[src/rtl/hazard_pkg.sv]
// rtl/hazard_pkg.sv - shared types and constants for the pipeline hazard controller
package hazard_pkg;

  typedef enum logic [1:0] {
    FWD_RF  = 2'b00,
    FWD_WB  = 2'b01,
    FWD_MEM = 2'b10
  } fwd_sel_t;

  typedef enum logic [1:0] {
    ST_RUN      = 2'b00,
    ST_LU_STALL = 2'b01,
    ST_MEM_WAIT = 2'b10
  } hz_state_t;

  localparam int REG_ZERO = 0;

endpackage

[src/rtl/hazard_fwd_sel.sv]
// rtl/hazard_fwd_sel.sv - E-stage operand forward select for one source register
module hazard_fwd_sel
  import hazard_pkg::*;
#(
  parameter int RW = 5
) (
  input  logic [RW-1:0] src,
  input  logic [RW-1:0] rdM,
  input  logic          regWrM,
  input  logic [RW-1:0] rdW,
  input  logic          regWrW,
  output fwd_sel_t      sel
);

  // M is younger than W, so its result wins when both target the same register
  always_comb begin
    sel = FWD_RF;
    if (src != RW'(REG_ZERO)) begin
      if (regWrM && (rdM == src)) begin
        sel = FWD_MEM;
      end else if (regWrW && (rdW == src)) begin
        sel = FWD_WB;
      end
    end
  end

endmodule

[src/rtl/pipeline_hazard_ctrl.sv]
// rtl/pipeline_hazard_ctrl.sv - load-use/branch/memory-wait hazard control with E-stage forwarding
// Optional perf counters are built when HAZARD_PERF_CNT_EN is defined.
module pipeline_hazard_ctrl
  import hazard_pkg::*;
#(
  parameter int NREG     = 19,
  parameter int LU_STALL = 1,
  parameter int MEM_TMO  = 255,
  parameter int CNT_W    = 16,
  localparam int RW      = $clog2(NREG)
) (
  input  logic             clk,
  input  logic             reset,
  input  logic [RW-1:0]    rs1_d,
  input  logic [RW-1:0]    rs2_d,
  input  logic             use1_d,
  input  logic             use2_d,
  input  logic             valid_d,
  input  logic [RW-1:0]    rs1_e,
  input  logic [RW-1:0]    rs2_e,
  input  logic [RW-1:0]    rd_e,
  input  logic             regwr_e,
  input  logic             load_e,
  input  logic             pcsrc_e,
  input  logic [RW-1:0]    rd_m,
  input  logic             regwr_m,
  input  logic             mem_busy_m,
  input  logic [RW-1:0]    rd_w,
  input  logic             regwr_w,
  output logic [1:0]       fwd_a_e,
  output logic [1:0]       fwd_b_e,
  output logic             stall_f,
  output logic             stall_d,
  output logic             stall_e,
  output logic             stall_m,
  output logic             flush_d,
  output logic             flush_e,
  output logic             wb_valid_o,
  output logic             mem_tmo_o,
  output logic [CNT_W-1:0] stall_cnt_o,
  output logic [CNT_W-1:0] flush_cnt_o,
  output logic [CNT_W-1:0] fwd_cnt_o
);

  localparam int TW = (MEM_TMO < 2) ? 1 : $clog2(MEM_TMO + 1);

  hz_state_t     state, nextState;
  logic [1:0]    luCnt, nextLuCnt;
  logic [TW-1:0] tmoCnt;
  logic          memTmo;
  fwd_sel_t      fwdA, fwdB;
  logic          luHit;
  logic          sF, sD, sE, sM, fD, fE, wbValid;

  hazard_fwd_sel #(.RW(RW)) uFwdA (
    .src(rs1_e), .rdM(rd_m), .regWrM(regwr_m), .rdW(rd_w), .regWrW(regwr_w), .sel(fwdA)
  );

  hazard_fwd_sel #(.RW(RW)) uFwdB (
    .src(rs2_e), .rdM(rd_m), .regWrM(regwr_m), .rdW(rd_w), .regWrW(regwr_w), .sel(fwdB)
  );

  assign luHit = valid_d && load_e && regwr_e && (rd_e != RW'(REG_ZERO)) &&
                 ((use1_d && (rs1_d == rd_e)) || (use2_d && (rs2_d == rd_e)));

  always_ff @(posedge clk or posedge reset) begin
    if (reset) begin
      state <= ST_RUN;
      luCnt <= '0;
    end else begin
      state <= nextState;
      luCnt <= nextLuCnt;
    end
  end

  always_comb begin
    nextState = state;
    nextLuCnt = luCnt;
    sF        = 1'b0;
    sD        = 1'b0;
    sE        = 1'b0;
    sM        = 1'b0;
    fD        = 1'b0;
    fE        = 1'b0;
    wbValid   = 1'b1;
    case (state)
      ST_LU_STALL: begin
        if (mem_busy_m) begin
          {sF, sD, sE, sM} = 4'b1111;
          wbValid   = 1'b0;
          nextState = ST_MEM_WAIT;
        end else begin
          sF        = 1'b1;
          sD        = 1'b1;
          fE        = 1'b1;
          nextLuCnt = luCnt - 2'd1;
          if (luCnt == 2'd1) nextState = ST_RUN;
        end
      end
      default: begin
        // A released MEM_WAIT resolves exactly like RUN in the same cycle
        if (mem_busy_m) begin
          {sF, sD, sE, sM} = 4'b1111;
          wbValid   = 1'b0;
          nextState = ST_MEM_WAIT;
        end else if (pcsrc_e) begin
          fD        = 1'b1;
          fE        = 1'b1;
          nextState = ST_RUN;
        end else if (luHit) begin
          sF = 1'b1;
          sD = 1'b1;
          fE = 1'b1;
          if (LU_STALL > 1) begin
            nextState = ST_LU_STALL;
            nextLuCnt = 2'(LU_STALL - 1);
          end else begin
            nextState = ST_RUN;
          end
        end else begin
          nextState = ST_RUN;
        end
      end
    endcase
    if (reset) begin
      {sF, sD, sE, sM, fD, fE} = 6'b0;
      wbValid = 1'b1;
    end
  end

  always_ff @(posedge clk or posedge reset) begin
    if (reset) begin
      tmoCnt <= '0;
      memTmo <= 1'b0;
    end else if (!mem_busy_m) begin
      tmoCnt <= '0;
    end else begin
      if (tmoCnt != '1) tmoCnt <= tmoCnt + 1'b1;
      if ((MEM_TMO != 0) && (tmoCnt == TW'(MEM_TMO - 1))) memTmo <= 1'b1;
    end
  end

  assign fwd_a_e    = reset ? FWD_RF : fwdA;
  assign fwd_b_e    = reset ? FWD_RF : fwdB;
  assign stall_f    = sF;
  assign stall_d    = sD;
  assign stall_e    = sE;
  assign stall_m    = sM;
  assign flush_d    = fD;
  assign flush_e    = fE;
  assign wb_valid_o = wbValid;
  assign mem_tmo_o  = memTmo;

`ifdef HAZARD_PERF_CNT_EN
  logic [CNT_W-1:0] stallCnt, flushCnt, fwdCnt;
  logic             anyStall, anyFlush, anyFwd;

  assign anyStall = sF | sD | sE | sM;
  assign anyFlush = fD | fE;
  assign anyFwd   = (fwd_a_e != 2'b00) || (fwd_b_e != 2'b00);

  always_ff @(posedge clk or posedge reset) begin
    if (reset) begin
      stallCnt <= '0;
      flushCnt <= '0;
      fwdCnt   <= '0;
    end else begin
      if (anyStall && (stallCnt != '1)) stallCnt <= stallCnt + 1'b1;
      if (anyFlush && (flushCnt != '1)) flushCnt <= flushCnt + 1'b1;
      if (anyFwd && (fwdCnt != '1))     fwdCnt   <= fwdCnt + 1'b1;
    end
  end

  assign stall_cnt_o = stallCnt;
  assign flush_cnt_o = flushCnt;
  assign fwd_cnt_o   = fwdCnt;
`else
  assign stall_cnt_o = '0;
  assign flush_cnt_o = '0;
  assign fwd_cnt_o   = '0;
`endif

endmodule

[config.mk]
export PLATFORM = asap7
export DESIGN_NAME = pipeline_hazard_ctrl
export DESIGN_NICKNAME = d
export VERILOG_FILES = /design/src/rtl/hazard_pkg.sv /design/src/rtl/hazard_fwd_sel.sv /design/src/rtl/pipeline_hazard_ctrl.sv
export SDC_FILE = /design/constraint.sdc
export NUM_CORES = 1
export LEC_CHECK = 0
export BUFFER_PORTS_ARGS = -buffer_cell BUFx2_ASAP7_75t_R
export CAP_MARGIN = 30
export CORE_MARGIN = 1.2
export CORE_UTILIZATION = 43
export CORNER = TC
export DETAILED_ROUTE_END_ITERATION = 10
export PLACE_DENSITY = 0.83
export SLEW_MARGIN = 40
export SYNTH_ARGS = -nofsm -noshare
export SYNTH_HDL_FRONTEND = slang
export SYNTH_SLANG_ARGS = --single-unit
[constraint.sdc]
# times in ps, capacitances in fF
create_clock -name clk -period 440 [get_ports clk]
set_input_delay 132 -clock clk [delete_from_list [all_inputs] [get_ports clk]]
set_output_delay 132 -clock clk [all_outputs]
set_load 10 [all_outputs]
==> run metrics, run 1 <==
Clock Latency Late Sink=around 38 ps; Final GP Congestion=just under 0.5; Post-CTS Repair Setup Buffers=0; area leader, netlist=BUFx2; DR WL/cell=between 1 and 1.5 um; status=complete, no violations; Initial Util=45.5%; DRC Markers=0; crit path kind=input port to primary output; Warnings, synthesis=1; worst IR drop on VDD=between 1 and 1.5 mV; Die H=8.93 um; syn avg cell area=between 0.1 and 0.15 um2; CTS Buf Count=3; PwrDens=4150 mW/mm2; Seq/Total Area, Yosys=between 10% and 20%; Synth Instances=160; drt initial violations=22; worst setup margin=roughly 3.5 ps; vias in the first global route=between 1,000 and 1,500; htree depth=1; CTS clk-pin slew, worst paths=about 17 ps; leakage=about 17 nW; nets=between 200 and 300; clock root cell=BUFx2; CP arrival=between 300 and 400 ps; number of max-cap violations=0; total global-route track usage=between 6 and 7%; adder-cell share of the synthesized area=0%; fin util=58.7%; Yosys top cell area share=20.3%; DP Worst Slack=-3.88 ps; Worst Reg-to-Reg Cells=4; post-synthesis simple-gate area fraction=between 20% and 30%; Post-Syn Area=around 18 um2; minimum clock period=436 ps; first drt pass iteration count=2; CP Capture Type=primary output; register bit total from synthesis=9; Filler cells=slightly above 200; critical path launch point type=input port; setup TNS=0 ps; CTS tree=built; area grow syn2layout=28.9%; Clock Path Buffers=2; worst-margin pin slew=between 50 and 60 ps; vias post-DR=~1,400; Async SR Flop Fraction=100%; Final Hold Viols=0; R2R setup slack=193 ps; first-pass GRT wire length=between 600 and 700 um; fraction of synthesized cell area in xor and xnor cells=about 28%; diode count=0; die area=roughly 80 um2; fin crit share=between 90% and 100%; FMAX=2290 MHz; Slew headroom=~80%; hpwl dp=approximately 370 um; Layout Skew=between 2 and 2.5 ps; main combinational cell family by area after synthesis=XOR/XNOR gates; Die X=roughly 9 um; Critical Path RT=308 ps; CTS sink cnt=9; Setup violations, final=0; worst hold path depth=1; ratio of cells with drive above 1 in the final layout=between 40% and 50%; Core Rows=23; largest net degree at the start of global routing=12; antenna-violating nets left=0; Routed WL=slightly above 400 um; Vias/cell=about 5; # IOs=106; compound-cell area share of the yosys netlist=just under 8%; IO Port Bufs=57; worst-path maximum fanout=3; Slew Limit Fails=0; grt ovf=0; RSZ-0062 raised after global routing=true; Post-synth top flop=DFFASRHQNx1; Hold Slack=55.2 ps; Core ar.=between 40 and 50 um2; Hold Crit Class=flop to flop; synth top area cells=BUFx2 (20%), XNOR2x2 (20%), DFFASRHQNx1 (19%); Distinct cells, synth=26
[worst max-delay path: stages]
cell and delay, ps:
BUFx2 18, XNOR2x2 35, AND2x2 18, AO32x1 32, AO32x2 39, BUFx4f 28
[registers in the layout, indices dropped and copies added, names as in the netlist]
signal / cells
mem_tmo_o: 1
tmoCnt: 8
[synthesized netlist by cell type (4+ instances only)]
master,number
AND2x2,4
AO21x1,7
NAND2x1,4
AND4x1,5
XOR2x2,9
INVx1,10
BUFx2,51
DFFASRHQNx1,9
XNOR2x2,23
NOR2x1,8
OR4x1,6
[cell families after synthesis]
kind of cell           Yosys count
buffers and inverters           63
AND/OR/NAND/NOR                 40
XOR/XNOR                        32
AO/OA/AOI/OAI                   14
flip-flops                       9
other                            2
[what timing repair did]
item | in CTS | in global routing
resized for setup | 1 | 8
cloned | 0 | 0
hold buffers | 0 | 0
setup endpoints to repair | 3 | 5
[power breakdown]
group / total (mW) / switching (mW) / internal [mW] / leakage, nW
logic: 0.0637 / 0.0428 / 0.0208 / 14.9
registers: 0.0170 / 0.00108 / 0.0159 / 1.38
clock network: 0.0173 / 0.00810 / 0.00918 / 0.273
total: 0.0979 / 0.0520 / 0.0459 / 16.6
[worst paths after layout]
path / endpoint / from
max: stall_d / rd_e[3]
min: mem_tmo_o / mem_tmo_o
max reg2reg: tmoCnt[6] / tmoCnt[0]
min reg2reg: mem_tmo_o / mem_tmo_o
max in group asynchronous: mem_tmo_o / reset
min in group asynchronous: tmoCnt[4] / reset
[cells in the final DEF (no fill, tap or decap), types with 2 or more instances in the layout]
cell         count
OR4x1            6
XOR2x2           9
DFFASRHQNx1      9
AND2x2           4
OAI21x1          3
AND4x1           4
INVx1            9
OR5x1            3
AND5x1           2
TIELOx1         48
BUFx2           56
NAND2x1          3
BUFx3            9
TIEHIx1          9
XNOR2x2         23
OR3x1            3
NOR2x1           8
INVx2            2
NOR3x1           2
AO21x1           7
BUFx4f           2
[metrics by stage]
| step | cell area (um2) | cells | power [mW] |
|---|---|---|---|
| 5_1_grt | 23.6 | 277 | 0.101 |
| 3_5_place_dp | 23.1 | 273 | 0.0803 |
| 4_1_cts | 23.4 | 277 | 0.0975 |
| 3_3_place_gp | 23.1 | 273 | 0.0801 |
| 2_1_floorplan | 20.8 | 215 | 0.0749 |
| 6_report | 23.6 | 277 | 0.0979 |
[area by class of cell]
| type | count | area [um2] | share of cell area [%] |
|---|---|---|---|
| multi-input cells | 86 | 10.6 | 44.9 |
| repair buffers | 64 | 4.96 | 21.0 |
| flip-flops and latches | 9 | 3.41 | 14.5 |
| tie cells | 57 | 2.49 | 10.6 |
| well taps | 46 | 1.34 | 5.68 |
| inverters | 11 | 0.510 | 2.16 |
| clock buffers | 4 | 0.292 | 1.24 |
[layer usage]
metal  wire length [um]  vias up  GRT usage (%)
M5                   38        0           2.82
M7                    0        -              0
M4                   80       51           6.26
M6                    0        0              0
M3                  167      139           11.5
M1                    -      562              -
M2                  120      670           10.2
Power figures use the tool's default switching activity.
==> run 2: changes to the inputs <==
--- a/config.mk
+++ b/config.mk
@@ -7,6 +7,7 @@
 export LEC_CHECK = 0
 export BUFFER_PORTS_ARGS = -buffer_cell BUFx2_ASAP7_75t_R
 export CAP_MARGIN = 30
+export CORE_ASPECT_RATIO = 1.1
 export CORE_MARGIN = 1.2
 export CORE_UTILIZATION = 43
 export CORNER = TC
==> run 2 against run 1 <==
The flow now finishes with violations (negative setup slack). Non-clock buffer count did not move. Wire length is 1.5% lower. Worst setup slack got worse by 4.6 ps. Via count decreased by 2.5%. Clock skew increased by 0.34 ps. Clock power about the same. Sequential share of layout area about the same. Power down 0.23%. Critical endpoint is now stall_f. Global-route usage barely moved.
==> run metrics, run 2 (synthesis gave the netlist of run 1 again) <==
status=finished, violations left; failing checks=negative setup slack; die area=roughly 80 um2; DR WL/cell=between 1 and 1.5 um; nets=about 280; CP Launch Point=rd_e[4]; Critical Path RT=308 ps; hpwl dp=378 um; Reg with most FFs=tmoCnt; worst setup margin=-1.09 ps; diode count=0; first drt pass iteration count=2; Routed M2 length=~130 um; CTS hold repair buffers=0; DRC Markers=0; R2R setup slack=192 ps; Hold Crit Class=flop to flop; Total Power=roughly 0.098 mW; Clock Path Buffers=2; FMAX=2270 MHz; Layout Skew=roughly 2.5 ps; critical path launch point type=input port; grt ovf=0; wire length on M4=slightly above 60 um; leakage=roughly 16 nW; worst-path maximum fanout=3; most frequent cells in the layout=BUFx2 (59), TIELOx1 (48), XNOR2x2 (23); Initial Util=a little under half; CP Capture Type=primary output; RSZ-0062 raised after global routing=true; Vias/cell=4.97; Die X=8.62 um; largest net degree at the start of global routing=12; CP arrival=a little over 300 ps; htree depth=1; Worst Reg-to-Reg Cells=4; max reg flops=8; Die H=approximately 9.2 um; vias post-DR=between 1,000 and 1,500; IO Port Bufs=57; fin crit share=100%; first-pass GRT wire length=about 650 um; CP endpoint=stall_f; Setup violations, final=2; total global-route track usage=approximately 6.2%; CTS clk-pin slew, worst paths=between 15 and 20 ps; Core Rows=24; ratio of cells with drive above 1 in the final layout=just under 50%; Slew Limit Fails=0; PwrDens=between 4000 and 5000 mW/mm2; crit path kind=input port to primary output; DP Worst Slack=-4.60 ps; minimum clock period=about 440 ps; number of max-cap violations=0; R2R Path End=tmoCnt[6]; CTS sink cnt=9; # IOs=about 110; drt initial violations=10; clock root cell=BUFx2; Slew headroom=slightly above 80%; Final Hold Viols=0; Final GP Congestion=between 0.4 and 0.5; Clock Latency Late Sink=between 30 and 40 ps; M3 routed WL=between 150 and 200 um; commonest non-fill, non-tap cell in the layout=BUFx2; worst-margin pin slew=58.8 ps; Routed WL=between 400 and 500 um; CTS Buf Count=3; area grow syn2layout=28.7%; vias in the first global route=approximately 1,500; Worst R2R Start=tmoCnt[0]; antenna-violating nets left=0; CTS tree=built; worst IR drop on VDD=0.750 mV; Core ar.=~40 um2
## run 2: changes by cell type in the layout (fill, tap and decap cells not counted)
cell    delta
BUFx2      +3
BUFx3      -1
BUFx4f     -2
## run 2: metal layers
| metal | share of wire [%] | vias to the layer above | GRT usage, % |
|---|---|---|---|
| M6 | 0 | 0 | 0 |
| M7 | 0 | - | 0 |
| M3 | 42 | 133 | 11.5 |
| M4 | 15 | 57 | 4.88 |
| M1 | - | 562 | - |
| M2 | 31 | 634 | 10.5 |
| M5 | 11 | 0 | 3.94 |
## run 2: how the worst min path moves through the flow
| stage | start | endpoint | slack, ps | cells past startpoint |
|---|---|---|---|---|
| floorplan | mem_tmo_o | mem_tmo_o | 54 | 1 |
| global placement | mem_tmo_o | mem_tmo_o | 56 | 1 |
| detailed placement | mem_tmo_o | mem_tmo_o | 56 | 1 |
| CTS | mem_tmo_o | mem_tmo_o | 56 | 1 |
| global route | mem_tmo_o | mem_tmo_o | 58 | 1 |
| finish | mem_tmo_o | mem_tmo_o | 56 | 1 |
## run 2: critical path, cell delays in order
cell and delay, ps:
BUFx2 20, XNOR2x2 30, AND4x1 29, AO32x1 28
AO32x2 31, BUFx2 38
## run 2: through the flow
step	utilization, %	setup TNS (ps)	std cells	cell area (um2)	hold WS (ps)
floorplan	-	0	215	20.8	53.7
global placement	58.1	-6.51	275	23.2	55.9
detailed placement	58.1	-7.71	275	23.2	56.5
CTS	58.9	-3.52	279	23.5	56.3
global route	59.1	-12.7	279	23.6	58.1
finish	59.1	-2.01	279	23.6	56.0
## run 2: final cells by class
type	instances	area, um2
fillers	239	16.3
multi-input cells	86	10.6
repair buffers	64	4.86
flip-flops and latches	9	3.41
tie cells	57	2.49
well taps	48	1.40
inverters	11	0.510
clock buffers	4	0.292
## run 2: what timing repair did
action	in CTS	in global routing
gates resized for setup	1	3
setup buffers	0	0
pin swaps	0	0
setup endpoints to repair	3	4
endpoints found under the hold margin	0	0
## run 2: power by group
| group | switching, mW | internal [mW] |
|---|---|---|
| combinational | 0.0427 | 0.0206 |
| clock | 0.00824 | 0.00917 |
| sequential | 0.00112 | 0.0159 |
==> run 3: changes to the inputs <==
--- a/config.mk
+++ b/config.mk
@@ -13,6 +13,7 @@
 export CORNER = TC
 export DETAILED_ROUTE_END_ITERATION = 10
 export PLACE_DENSITY = 0.83
+export REMOVE_ABC_BUFFERS = 1
 export SLEW_MARGIN = 40
 export SYNTH_ARGS = -nofsm -noshare
 export SYNTH_HDL_FRONTEND = slang
==> run 3 against run 2 <==
The run still ends with negative setup slack unresolved. Count of clock-buffer cells in the layout is the same. Register-to-register slack improved by 3 ps. Wire length grew 3.7%. Die area is the same. Cell area is 0.50% lower. Sequential power about the same. Combinational power hardly changed. Clock power barely moved. Critical endpoint is now stall_d. Largest cell class unchanged.
==> run metrics, run 3 (synthesis gave the netlist of run 1 again) <==
Seq pwr share=17.4%; total global-route track usage=approximately 6.2%; antenna-violating nets left=0; CTS sink cnt=9; DR WL/cell=roughly 1.5 um; DP Worst Slack=-2.15 ps; status=finished, violations left; R2R Path End=tmoCnt[6]; clock root cell=BUFx2; failing checks=negative setup slack; RSZ-0062 raised after global routing=true; htree depth=1; Setup violations, final=2; M2 usage=under 10%; Final GP Congestion=a little under 0.5; CTS tree=built; grt M4 use=slightly below 5%; fin crit share=100%; Final Hold Viols=0; nets=278; slowest CP cell=BUFx2; Global Route M3 Usage=between 10% and 20%; crit path kind=input port to primary output; first drt pass iteration count=2; NetSw=just over 0.05 mW; Clock Latency Late Sink=a little under 40 ps; setup TNS=-1.88 ps; fin util=approximately three fifths; Inst Count DP=275; fin area=23.4 um2; Die X=approximately 8.6 um; Total Power=0.0976 mW; minimum clock period=approximately 440 ps; placed instance area=23.1 um2; Worst R2R Start=tmoCnt[0]; slowest stage delay, CP=between 30 and 40 ps; Post-CTS Repair Setup Buffers=0; Initial Util=between 40% and 50%; Critical Path RT=308 ps; Reg with most FFs=tmoCnt; Hold EP=mem_tmo_o; Worst Reg-to-Reg Cells=4; commonest non-fill, non-tap cell in the layout=BUFx2; Clock Path Buffers=2; Hold Slack=~56 ps; ratio of cells with drive above 1 in the final layout=between 40% and 50%; PwrDens=around 4200 mW/mm2; DRC Markers=0; hpwl dp=between 300 and 400 um; Worst Hold Launch=mem_tmo_o; max reg flops=8; Hold Crit Class=flop to flop; Multi-input gate area=10.5 um2; worst setup margin=-0.991 ps; R2R setup slack=195 ps; Vias/cell=just over 5; Layout Skew=about 2.5 ps; Filler cells=235; diode count=0; worst-path maximum fanout=3; Slew Limit Fails=0; CP Cell Sequence=BUFx2 > XNOR2x2 > AND4x1 > AO32x1 > AO32x1 > BUFx2; vias post-DR=1,407; vias in the first global route=~1,500; leakage=approximately 16 nW; Core ar.=39.9 um2; Clk pwr share=17.7%; FMAX=2270 MHz; first-pass GRT wire length=645 um; number of max-cap violations=0; register area=between 3 and 4 um2; Core Rows=24; CP arrival=309 ps; drt initial violations=10; CTS clk-pin slew, worst paths=17 ps; non-filler cells in the finished layout=roughly 280; critical path launch point type=input port; die area=between 70 and 80 um2; CP Capture Type=primary output; logic gate share of total power=between 60 and 70%; Int Power=between 0.04 and 0.05 mW; worst IR drop on VDD=about 0.75 mV; Routed WL=417 um; IO Port Bufs=57; area grow syn2layout=28.0%; worst-margin pin slew=roughly 57 ps; largest net degree at the start of global routing=12; worst hold path depth=1; CTS Buf Count=3; GR peak layer=M3; switching share of power=between 50% and 60%; Slew headroom=between 80 and 90%; # IOs=roughly 110; most frequent cells in the layout=BUFx2 (58), TIELOx1 (48), XNOR2x2 (23); grt ovf=0; Die H=9.24 um
-- run 3: worst max-delay path by stage --
stage          startpoint         end  slack [ps]  cells after the start
2_1_floorplan     rd_e[4]     stall_d          -9                      4
3_5_place_dp     rs2_e[3]  fwd_b_e[0]          -2                      6
4_1_cts           rd_e[4]     stall_d        -0.4                      6
5_1_grt           rd_e[0]     stall_f          -6                      6
6_report          rd_e[4]     stall_d          -1                      6
3_3_place_gp     rs2_e[3]  fwd_b_e[0]          -1                      6
-- run 3: routing by layer --
| layer | routed length, um | share of wire (%) |
|---|---|---|
| M2 | 105 | 25 |
| M3 | 190 | 46 |
| M4 | 64 | 15 |
| M5 | 56 | 13 |
| M6 | 0 | 0 |
| M7 | 0 | 0 |
-- run 3: power groups by stage --
| stage | Clock, mW | Combinational, mW | Sequential, mW |
|---|---|---|---|
| 6_report | 0.0173 | 0.0633 | 0.0170 |
| 5_1_grt | 0.0188 | 0.0653 | 0.0170 |
| 4_1_cts | 0.0175 | 0.0630 | 0.0169 |
| 3_5_place_dp | 0 | 0.0629 | 0.0173 |
| 3_3_place_gp | 0 | 0.0626 | 0.0173 |
| 2_1_floorplan | 0 | 0.0486 | 0.0172 |
-- run 3: area by class of cell --
class                   count  share of cell area [%]
clock buffers               4                    1.24
flip-flops and latches      9                    14.6
inverters                  11                    2.11
multi-input cells          86                    44.8
well taps                  48                    5.97
tie cells                  57                    10.6
repair buffers             64                    20.6
-- run 3: what timing repair did --
| item | CTS | global route |
|---|---|---|
| endpoints found under the setup margin | 3 | 5 |
| cloned | 0 | 0 |
| gates resized for setup | 1 | 3 |
| hold buffers | 0 | 0 |
| hold endpoints to repair | 0 | 0 |
-- run 3: worst max-delay path, delay by kind of cell --
| family | cells | cell delay, ps |
|---|---|---|
| buf+inv | 2 | 59 |
| xor+xnor | 1 | 30 |
| simple gates | 1 | 30 |
| compound gates | 2 | 57 |
